$ cat config.mk
export PLATFORM = ihp-sg13g2
export DESIGN_NAME = hamming_encoder
export DESIGN_NICKNAME = d
export VERILOG_FILES = /design/src/rtl/hamming_encoder.sv
export SDC_FILE = /design/constraint.sdc
export NUM_CORES = 1
export LEC_CHECK = 0
export ABC_AREA = 1
export BUFFER_PORTS_ARGS = -buffer_cell sg13g2_buf_2
export CAP_MARGIN = 20
export CORE_ASPECT_RATIO = 0.5
export CORE_MARGIN = 22
export CORE_UTILIZATION = 52
export DETAILED_ROUTE_END_ITERATION = 10
export PLACE_DENSITY = 0.75
export SETUP_SLACK_MARGIN = 0.5
export SYNTH_ARGS = -nofsm -noshare
export SYNTH_HDL_FRONTEND = slang
export SYNTH_SLANG_ARGS = --single-unit
$ cat constraint.sdc
create_clock -name clk -period 2.3 [get_ports clk]
set_input_delay 0.23 -clock clk [delete_from_list [all_inputs] [get_ports clk]]
set_output_delay 0.23 -clock clk [all_outputs]
set_load 0.05 [all_outputs]
$ cat src/rtl/hamming_encoder.sv
// Multi-cycle SECDED (32,26) Hamming encoder: one parity bit per CALC cycle, overall parity in OVALL.
// Optional HAMMING_ENC_ERR_INJECT_EN adds an err_mask port that corrupts encoded_data for decoder testing.
//
// state | meaning
// IDLE  | waiting for start
// LOAD  | scatter latched payload into work register
// CALC  | compute parity p(2^idx), idx = 0..4
// OVALL | overall parity, register outputs, raise done
// DONE  | done pulse cycle; start here chains straight into LOAD

module hamming_encoder (
  input  logic        clk,
  input  logic        rst,
  input  logic [25:0] data_in,
  input  logic        start,
`ifdef HAMMING_ENC_ERR_INJECT_EN
  input  logic [31:0] err_mask,
`endif
  output logic [31:0] encoded_data,
  output logic [5:0]  parity_bits,
  output logic        done,
  output logic        busy
);

  typedef enum logic [2:0] {
    IDLE  = 3'd0,
    LOAD  = 3'd1,
    CALC  = 3'd2,
    OVALL = 3'd3,
    DONE  = 3'd4
  } state_t;

  state_t      state_q, state_d;
  logic [25:0] data_q, data_d;
  logic [31:0] work_q, work_d;
  logic [2:0]  idx_q, idx_d;
  logic [31:0] enc_q, enc_d;
  logic [5:0]  par_q, par_d;
  logic        done_q, done_d;
  logic [4:0]  ppos;
  logic [31:0] clean_cw;
`ifdef HAMMING_ENC_ERR_INJECT_EN
  logic [31:0] err_mask_q, err_mask_d;
`endif

  // Positions covered by parity p(2^j): index bit j set, parity position itself excluded.
  function automatic logic [31:0] parity_mask(input logic [2:0] j);
    logic [31:0] m;
    logic [4:0]  pos;
    m = '0;
    for (int i = 1; i < 32; i++) begin
      pos = i[4:0];
      if (pos[j] && (pos != (5'd1 << j)))
        m[i] = 1'b1;
    end
    return m;
  endfunction

  function automatic logic [31:0] place_data(input logic [25:0] d);
    logic [31:0] w;
    int k;
    w = '0;
    k = 0;
    for (int i = 1; i < 32; i++) begin
      if ((i & (i - 1)) != 0) begin
        w[i] = d[k[4:0]];
        k++;
      end
    end
    return w;
  endfunction

  always_comb begin
    state_d  = state_q;
    data_d   = data_q;
    work_d   = work_q;
    idx_d    = idx_q;
    enc_d    = enc_q;
    par_d    = par_q;
    done_d   = 1'b0;
    ppos     = 5'd1 << idx_q;
    clean_cw = {work_q[31:1], ^work_q[31:1]};
`ifdef HAMMING_ENC_ERR_INJECT_EN
    err_mask_d = err_mask_q;
`endif

    case (state_q)
      IDLE, DONE: begin
        state_d = IDLE;
        if (start) begin
          data_d  = data_in;
          idx_d   = 3'd0;
          state_d = LOAD;
`ifdef HAMMING_ENC_ERR_INJECT_EN
          err_mask_d = err_mask;
`endif
        end
      end
      LOAD: begin
        work_d  = place_data(data_q);
        state_d = CALC;
      end
      CALC: begin
        work_d[ppos] = ^(work_q & parity_mask(idx_q));
        if (idx_q == 3'd4)
          state_d = OVALL;
        else
          idx_d = idx_q + 3'd1;
      end
      OVALL: begin
`ifdef HAMMING_ENC_ERR_INJECT_EN
        enc_d = clean_cw ^ err_mask_q;
`else
        enc_d = clean_cw;
`endif
        par_d   = {clean_cw[0], work_q[16], work_q[8], work_q[4], work_q[2], work_q[1]};
        done_d  = 1'b1;
        state_d = DONE;
      end
      default: state_d = IDLE;
    endcase
  end

  always_ff @(posedge clk) begin
    if (rst) begin
      state_q <= IDLE;
      data_q  <= '0;
      work_q  <= '0;
      idx_q   <= '0;
      enc_q   <= '0;
      par_q   <= '0;
      done_q  <= 1'b0;
`ifdef HAMMING_ENC_ERR_INJECT_EN
      err_mask_q <= '0;
`endif
    end else begin
      state_q <= state_d;
      data_q  <= data_d;
      work_q  <= work_d;
      idx_q   <= idx_d;
      enc_q   <= enc_d;
      par_q   <= par_d;
      done_q  <= done_d;
`ifdef HAMMING_ENC_ERR_INJECT_EN
      err_mask_q <= err_mask_d;
`endif
    end
  end

  assign encoded_data = enc_q;
  assign parity_bits  = par_q;
  assign done         = done_q;
  assign busy         = (state_q == LOAD) || (state_q == CALC) || (state_q == OVALL);

endmodule

==> impl_metrics.ini, run 1 <==
[run_status]
status = complete, but fails checks
violations = fanout limit

[power_and_ir_drop]
vdd_drop_max_uv = 9910
p_per_area_nw_per_um2 = 508
power_mw = 6.93
p_leak_nw = 486

[die]
pin_count = 69
nWellTaps = 0
die_area_um2 = 35500
core_um2 = 19800
start_util = 0.533
die_h_um = 145
fp.dieW_um = 245
rows = 26

[sta]
rsz0062_at_grt = no
hold_viol = 0
fin_crit_ns = 1.46
period_share = 0.636
slew_viol_final = 0
fin_setup_tns_ns = 0
worstMarginPinSlew_ns = 0.278
relSlewSlack = 0.889
max_freq_ghz = 0.684
drv_fanout = 1
fin_worst_skew_ns = 0.00744
setup_viol = 0

[routing]
wl_per_cell_um = 22.8
routed_via_density = 5.12
highest_layer = Metal4
antenna_left = 0
drtPass1Iterations = 4
drc = 0
vias = 4457
wl_metal2_mm = 10.5
initialDrtViolationCount = 240
drt-total-wl_mm = 19.9
wl_metal3_mm = 8.93
wl_metal4_um = 443

[global_route]
grt_usage = 0.0744
grt_pass1_vias = 4555
grt_pass1_wl_mm = 30.4
antenna_found_initial = 0
grt_max_degree = 17
grt_overflow_total = 0

[logic_synthesis]
ys_types = 26
yosys-top-cells-area = dfrbpq_1, a21oi_1, o21ai_1
netlist_area_um2 = 10500
ys_ff_latch = 126
syn_inst = 617
synthDominantCellAreaShare = 0.586
avgSynthCellArea_um2 = 17.1
yosys.area.top_type = dfrbpq_1
yosys_warnings = 1
synth_seq_area_share = 0.586

[layout]
area_growth_syn_to_layout_pct = 29.5
antennaDiodeCount = 0
drive_gt1_frac = 0.186
fin_area_um2 = 13600
fin_nets = 900
fillers = 891

[critical_path]
critPathArrivalTime_ns = 1.71
crit_required_ns = 2.54
worst_setup_path_end_kind = flip-flop
path_max_fanout = 8
critPathLaunchType = flip-flop
crit_type = flip-flop to flip-flop

[clock_tree]
root_buffer = buf_8
path_clk_slew_ns = 0.02
post-cts-setup-buffers = 0
insertion_delay_ns = 0.36
tritoncts = done
cts.sinks = 126
htree_num_levels = 5
cts_made_buffers = 49
hold_buffers = 0
cts_resized = 0
cts_buffer_depth = 3

[placement]
portBuffers = 68
placed_cell_area_um2 = 12100
dpl.hpwl_mm = 15.0
place.gp.congestion = 0.504

[min_path]
hold_path.class = input pin to flip-flop

[flow_run]
cap_violations = 0
per-stage QoR:
step | std cells | setup WS [ns] | hold WS, ns | utilization
after CTS | 871 | 0.833 | 0.0403 | 0.690
after floorplan | 742 | 1.15 | 0.267 | -
final | 871 | 0.837 | 0.0597 | 0.690
after global placement | 820 | 0.834 | 0.278 | 0.614
after global routing | 871 | 0.719 | 0.0262 | 0.690
after detailed placement | 820 | 0.807 | 0.282 | 0.614
cell usage after synthesis:
master and instances:
xnor2_1 45, nand2_1 55, a21oi_2 1, nand2b_1 7, inv_8 1, inv_2 8, nor2_1 17, nor3_2 2
xor2_1 9, nand3b_1 5, nand2_2 14, inv_4 3, nor2b_1 2, a21oi_1 93, inv_1 82, nor3_1 2
a22oi_1 1, buf_1 33, tiehi 1, dfrbpq_1 126, nor2b_2 1, nand3_1 8, buf_2 2, nand2b_2 2
nor2_2 13, o21ai_1 84
worst paths after layout:
path / start / end / slack, ns / cells past startpoint
worst max-delay path: state_q[0] / flip-flop / 0.84 / 12
worst min-delay path: rst / done / 0.06 / 2
worst max register to register: state_q[0] / flip-flop / 0.84 / 12
worst min register to register: data_q[4] / data_q[4] / 0.29 / 2
power by group:
group,total (mW),internal (mW),switching (mW)
sequential,3.26,3.18,0.0841
combinational,0.796,0.295,0.501
clock,2.87,2.06,0.811
critical path, stage by stage (launching register included):
cell      delay (ns)
dfrbpq_1        0.19
inv_2           0.05
nand3_1         0.06
buf_1           0.18
inv_1           0.09
nor2_2          0.06
o21ai_1         0.11
nand2_2         0.10
nand2_2         0.12
inv_8           0.04
buf_1           0.17
nor2_1          0.13
inv_1           0.04
per-layer routing:
metal | global-route usage | vias to the layer above
Metal1 | - | 2459
Metal2 | 0.180 | 1907
Metal3 | 0.123 | 91
Metal4 | 0.000368 | 0
Metal5 | 0 | -
logic make-up (layout without fill, tap and decap cells):
logic type             count (synthesis)  count (layout)  share of synthesized area
AO/OA/AOI/OAI                        179             179                      0.155
AND/OR/NAND/NOR                      128             128                      0.107
other                                  1             126                   0.000689
buffers and inverters                129             258                     0.0772
XOR/XNOR                              54              54                     0.0744
flip-flops                           126             126                      0.586
cell usage in the layout (no fill, tap or decap):
cell type,synthesis,final
nor2b_2,1,1
inv_8,1,1
xor2_1,9,9
inv_2,8,8
nor2b_1,2,2
a21oi_1,93,93
inv_4,3,3
nand2_1,55,55
nand3b_1,5,5
a22oi_1,1,1
inv_1,82,84
nor3_1,2,2
buf_1,33,45
nand2b_2,2,2
tiehi,1,126
buf_8,0,33
buf_2,2,68
xnor2_1,45,45
nand2_2,14,14
nor3_2,2,2
nand2b_1,7,7
nor2_1,17,17
buf_16,0,16
nand3_1,8,8
nor2_2,13,13
o21ai_1,84,84
a21oi_2,1,1
dfrbpq_1,126,126
area by class of cell:
cell class,instances,area (um2),area share
sequential,126,6170,0.452
multi-input combinational,361,3540,0.260
clock buffer,49,1500,0.110
timing repair buffer,113,943,0.0692
tie,126,914,0.0670
inverter,94,555,0.0407
clock inverter,2,10.9,0.000798
Note: power is estimated with default switching activity, not from simulation.
==> run 2: changes to the inputs <==
--- a/config.mk
+++ b/config.mk
@@ -5,14 +5,14 @@
 export SDC_FILE = /design/constraint.sdc
 export NUM_CORES = 1
 export LEC_CHECK = 0
-export ABC_AREA = 1
+export ABC_AREA = 0
 export BUFFER_PORTS_ARGS = -buffer_cell sg13g2_buf_2
 export CAP_MARGIN = 20
 export CORE_ASPECT_RATIO = 0.5
 export CORE_MARGIN = 22
 export CORE_UTILIZATION = 52
 export DETAILED_ROUTE_END_ITERATION = 10
-export PLACE_DENSITY = 0.75
+export PLACE_DENSITY = 0.77
 export SETUP_SLACK_MARGIN = 0.5
 export SYNTH_ARGS = -nofsm -noshare
 export SYNTH_HDL_FRONTEND = slang
==> constraint.sdc (replaced) <==
create_clock -name clk -period 1.18 [get_ports clk]
set_input_delay 0.118 -clock clk [delete_from_list [all_inputs] [get_ports clk]]
set_output_delay 0.118 -clock clk [all_outputs]
set_load 0.05 [all_outputs]
==> run 2 against run 1 <==
Effect of this change:
- the flow finishes with violations (fanout limit, setup timing)
- highest routed layer is now Metal5
- sequential power rose by 83%
- total power rose by 91%
- synthesized cell count rose by 1.9%
- synthesized area rose by 0.98%
- final area rose by 40%
- clock skew rose by 0.0026 ns
- cell count rose by 27%
- flip-flop and latch count did not move
- largest power group is now clock
==> impl_metrics.ini, run 2 <==
[run_status]
status = complete, but fails checks
violations = fanout limit, setup timing

[placement]
dpl.hpwl_mm = 17.1
place.gp.congestion = 0.503
dpl.cell_count = 892
placed_cell_area_um2 = 13100
place_ws_ns = -0.159
portBuffers = 68

[layout]
multiInputGateArea_um2 = 5060
seq_area_um2 = 6250
fin_area_um2 = 19000
area_growth_syn_to_layout_pct = 79.0
fin_nets = 1129
final_cell_count_no_fill = 1102
drive_gt1_frac = 0.503
antennaDiodeCount = 0
layout_common_cells = nand2_2, buf_1, tiehi
layout_commonest_cell = nand2_2
fillers = 242

[power_and_ir_drop]
vdd_drop_max_uv = 18800
p_per_area_nw_per_um2 = 695
power_mw = 13.2
p_leak_nw = 337

[sta]
max_freq_ghz = 0.606
worst_slack_ns = -0.469
rsz0062_at_grt = yes
fin_crit_ns = 1.65
drv_fanout = 1
fin_worst_skew_ns = 0.0101
setup_viol = 37
relSlewSlack = 0.878
slew_viol_final = 0
hold_viol = 0
whs_ns = 0.0843
worstMarginPinSlew_ns = 0.306
period_share = 1.40

[critical_path]
critPathArrivalTime_ns = 1.88
critPathLaunchType = flip-flop
crit_required_ns = 1.41
crit_type = flip-flop to flip-flop
cpMostUsedCell = xnor2_1
path_max_fanout = 5
worst-path-buf-inv = 1
crit_path_cell_trace = nand2_1 > xor2_1 > xnor2_1 > xnor2_1 > xnor2_1 > xnor2_1 > xnor2_1 > buf_2 > o21ai_1
critPathTopFamily = XOR/XNOR gates
cpMaxStageDelayCell = dfrbpq_1
slowest_delay_ns = 0.20
worst_setup_path_end_kind = flip-flop

[routing]
drt-total-wl_mm = 44.9
wl_metal3_mm = 17.3
wl_metal4_mm = 6.80
wl_per_cell_um = 40.8
drc = 0
initialDrtViolationCount = 1071
vias = 7307
drtPass1Iterations = 5
antenna_left = 0
routed_via_density = 6.63
wl_metal2_mm = 20.5

[logic_synthesis]
ys_types = 31
syn_inst = 629
yosys-top-cells-area = dfrbpq_1, nand2_1, a21oi_1
netlist_area_um2 = 10600
avgSynthCellArea_um2 = 16.9
yosys.area.top_type = dfrbpq_1
synth.most_common_cell = nand2_1
yosys_warnings = 1
ys_ff_latch = 126
netlist_top_cells_count = nand2_1, dfrbpq_1, a21oi_1
synth_ff_type = dfrbpq_1
synthDominantCellAreaShare = 0.580
synth_seq_area_share = 0.580

[global_route]
grt_pass1_wl_mm = 51.6
antenna_found_initial = 0
use_metal4 = 0.0136
grt_pass1_vias = 6476
grt_overflow_total = 0
use_metal3 = 0.186
grt.metal2_usage = 0.335
grt_max_degree = 17
grt_usage = 0.129
grt-busiest-layer = Metal2

[die]
die_area_um2 = 35700
start_util = 0.536
pin_count = 69
rows = 26
die_h_um = 145
nWellTaps = 0
core_um2 = 19900
fp.dieW_um = 246

[flow_run]
cap_violations = 0

[clock_tree]
htree_num_levels = 5
cts_made_buffers = 49
root_buffer = buf_8
cts.sinks = 126
cts_buffer_depth = 3
insertion_delay_ns = 0.38
tritoncts = done
path_clk_slew_ns = 0.03

[min_path]
hold_path.class = input pin to flip-flop
==> run 2: changes by cell type after synthesis, sizes merged, moves of 3 or more <==
cell,before,now
nand3,8,14
o21ai,84,16
or2,0,4
nand2,69,209
nor3,4,1
inv,94,17
and2,0,5
nand3b,5,2
nor2,30,16
xnor2,45,48
buf,35,46
==> run 2: timing repair <==
| item | 4_1_cts | 5_1_grt |
|---|---|---|
| hold endpoints to repair | 26 | 0 |
| pin swaps | 82 | 83 |
| setup buffers | 78 | 53 |
| setup endpoints to repair | 166 | 166 |
| resized for setup | 351 | 130 |
| hold buffers | 26 | 0 |
==> run 2: power by group <==
part / internal, mW / total, mW / switching, mW
Clock: 4.05 / 6.02 / 1.97
Sequential: 5.88 / 5.96 / 0.0758
Combinational: 0.604 / 1.26 / 0.651
==> run 2: final cells by class <==
cell class / count / share of cell area
timing repair buffer: 341 / 0.271
sequential: 126 / 0.328
clock inverter: 2 / 0.000572
inverter: 17 / 0.00696
tie: 126 / 0.0480
clock buffer: 51 / 0.0798
multi-input combinational: 439 / 0.266
==> run 2: path summary, 6_finish.rpt <==
kind              startpoint  slack (ns)    endpoint  depth (start not counted)
hold / removal           rst        0.08  state_q[0]                          3
hold reg to reg    data_q[9]        0.32   data_q[9]                          2
setup / recovery  work_q[27]       -0.47   work_q[1]                          9
setup reg to reg  work_q[27]       -0.47   work_q[1]                          9
==> run 2: kinds of logic after synthesis <==
family / count (synthesis) / synth area share
buf+inv: 63 / 0.0472
xor+xnor: 58 / 0.0791
simple gates: 266 / 0.193
other cells: 1 / 0.000682
flops: 126 / 0.580
compound gates: 115 / 0.0999
==> run 2: through the flow <==
stage | utilization | TNS [ns]
2_1_floorplan | - | 0
3_3_place_gp | 0.659 | -0.458
3_5_place_dp | 0.659 | -0.866
4_1_cts | 0.898 | -0.726
5_1_grt | 0.959 | -6.22
6_report | 0.959 | -4.74
==> run 2: routing by layer <==
layer / part of all wire / up-vias
Metal1: - / 2934
Metal2: 0.46 / 3511
Metal3: 0.39 / 812
Metal4: 0.15 / 50
Metal5: 0.0070 / -
==> run 2: worst reg2reg max path, stage delays in order, from the launching register on <==
cell	delay (ns)
dfrbpq_1	0.20
nand2_1	0.11
xor2_1	0.16
xnor2_1	0.17
xnor2_1	0.17
xnor2_1	0.15
xnor2_1	0.16
xnor2_1	0.12
buf_2	0.13
o21ai_1	0.13
==> run 3: changes to the inputs <==
--- a/config.mk
+++ b/config.mk
@@ -12,6 +12,7 @@
 export CORE_MARGIN = 22
 export CORE_UTILIZATION = 52
 export DETAILED_ROUTE_END_ITERATION = 10
+export MAX_ROUTING_LAYER = Metal4
 export PLACE_DENSITY = 0.77
 export SETUP_SLACK_MARGIN = 0.5
 export SYNTH_ARGS = -nofsm -noshare
==> run 3 against run 2 <==
Effect of this change:
- the run still ends with fanout limit, setup timing unresolved
- routed wire length is 1.4% higher
- die area did not move
- non-clock buffer count decreased by 7
- sequential share of layout area is 0.16 points lower
- final area rose by 0.48%
- sequential power barely moved
- count of clock-buffer cells in the layout unchanged
- cell count down 0.64%
- combinational power is essentially flat
- clock power about the same
- hold slack gained 0.020 ns
==> impl_metrics.ini, run 3 (same netlist as run 2, synthesis figures left out) <==
[routing]
drt-total-wl_mm = 45.5
drc = 0
wl_metal3_mm = 18.0
routed_via_density = 6.69
drtPass1Iterations = 5
vias = 7322
wl_metal2_mm = 20.7
initialDrtViolationCount = 1153
wl_per_cell_um = 41.6
antenna_left = 0
wl_metal4_mm = 6.84

[critical_path]
cpMaxStageDelayCell = dfrbpq_1
critPathTopFamily = XOR/XNOR gates
critPathLaunchType = flip-flop
path_max_fanout = 5
critPathArrivalTime_ns = 1.87
crit_path_cell_trace = nand2_1 > xor2_1 > xnor2_1 > xnor2_1 > xnor2_1 > xnor2_1 > xnor2_1 > buf_2 > o21ai_1
worst_setup_path_end_kind = flip-flop
cpMostUsedCell = xnor2_1
crit_type = flip-flop to flip-flop
crit_required_ns = 1.41
worst-path-buf-inv = 1
slowest_delay_ns = 0.22

[sta]
max_freq_ghz = 0.610
period_share = 1.39
fin_crit_ns = 1.64
setup_viol = 29
slew_viol_final = 0
worst_slack_ns = -0.460
worstMarginPinSlew_ns = 0.324
whs_ns = 0.105
rsz0062_at_grt = yes
fin_worst_skew_ns = 0.0109
drv_fanout = 1
relSlewSlack = 0.871
hold_viol = 0

[layout]
area_growth_syn_to_layout_pct = 79.9
drive_gt1_frac = 0.504
fin_util = 0.963
antennaDiodeCount = 0
layout_common_cells = nand2_2, buf_1, tiehi
layout_commonest_cell = nand2_2
fillers = 233
fin_nets = 1122

[clock_tree]
insertion_delay_ns = 0.38
root_buffer = buf_8
htree_num_levels = 5
cts.sinks = 126
path_clk_slew_ns = 0.03
cts_buffer_depth = 3
cts_made_buffers = 49
tritoncts = done

[placement]
dpl.hpwl_mm = 17.1
place.gp.congestion = 0.622
portBuffers = 68
place_ws_ns = -0.159

[die]
pin_count = 69
die_h_um = 145
nWellTaps = 0
rows = 26
start_util = 0.536
fp.dieW_um = 246
die_area_um2 = 35700
core_um2 = 19900

[global_route]
grt_usage = 0.179
grt_pass1_wl_mm = 52.0
grt_max_degree = 17
antenna_found_initial = 0
grt_pass1_vias = 6544
grt_overflow_total = 0

[flow_run]
cap_violations = 0

[power_and_ir_drop]
vdd_drop_max_uv = 16100
p_leak_nw = 336
p_per_area_nw_per_um2 = 692
power_mw = 13.2

[run_status]
violations = fanout limit, setup timing
status = complete, but fails checks

[min_path]
hold_path.class = input pin to flip-flop
[run 3: final timing paths]
path | start | end | slack, ns | depth (start not counted)
hold / removal | rst | state_q[0] | 0.10 | 3
setup reg to reg | work_q[5] | work_q[1] | -0.46 | 9
hold reg to reg | data_q[7] | work_q[12] | 0.32 | 2
setup / recovery | work_q[5] | work_q[1] | -0.46 | 9
[run 3: tightest hold or removal path, cell delays in order]
cell,delay [ns]
buf_2,0.10
buf_1,0.16
a21oi_2,0.05
[run 3: layout make-up]
cell class | instances | area (um2) | area share
Sequential cell | 126 | 6250 | 0.327
Inverter | 17 | 132 | 0.00692
Multi-Input combinational cell | 439 | 5050 | 0.264
Clock inverter | 2 | 10.9 | 0.000569
Timing Repair Buffer | 334 | 5260 | 0.275
Clock buffer | 51 | 1520 | 0.0794
Tie cell | 126 | 914 | 0.0478
[run 3: report_power, final]
part	internal, mW	switching (mW)	total (mW)
combinational	0.626	0.655	1.28
sequential	5.88	0.0769	5.96
clock	4.05	1.96	6.00
[run 3: timing repair]
item / CTS / global route
resized for setup: 351 / 136
setup buffers: 78 / 46
hold buffers: 26 / 0
endpoints found under the hold margin: 26 / 0
setup endpoints to repair: 166 / 166
pin swaps: 82 / 74
[run 3: per-stage QoR]
step | std cells | instance area [um2] | setup TNS, ns
2_1_floorplan | 754 | 12400 | 0
3_3_place_gp | 892 | 13100 | -0.458
3_5_place_dp | 892 | 13100 | -0.866
4_1_cts | 1049 | 17800 | -0.726
5_1_grt | 1095 | 19100 | -5.91
6_report | 1095 | 19100 | -5.34
[run 3: layer usage]
metal   share of wire  vias to the layer above  GRT usage
Metal1              -                     2923          -
Metal2           0.45                     3564      0.333
Metal3           0.40                      835      0.187
Metal4           0.15                        0     0.0145
Metal5              0                        -          -
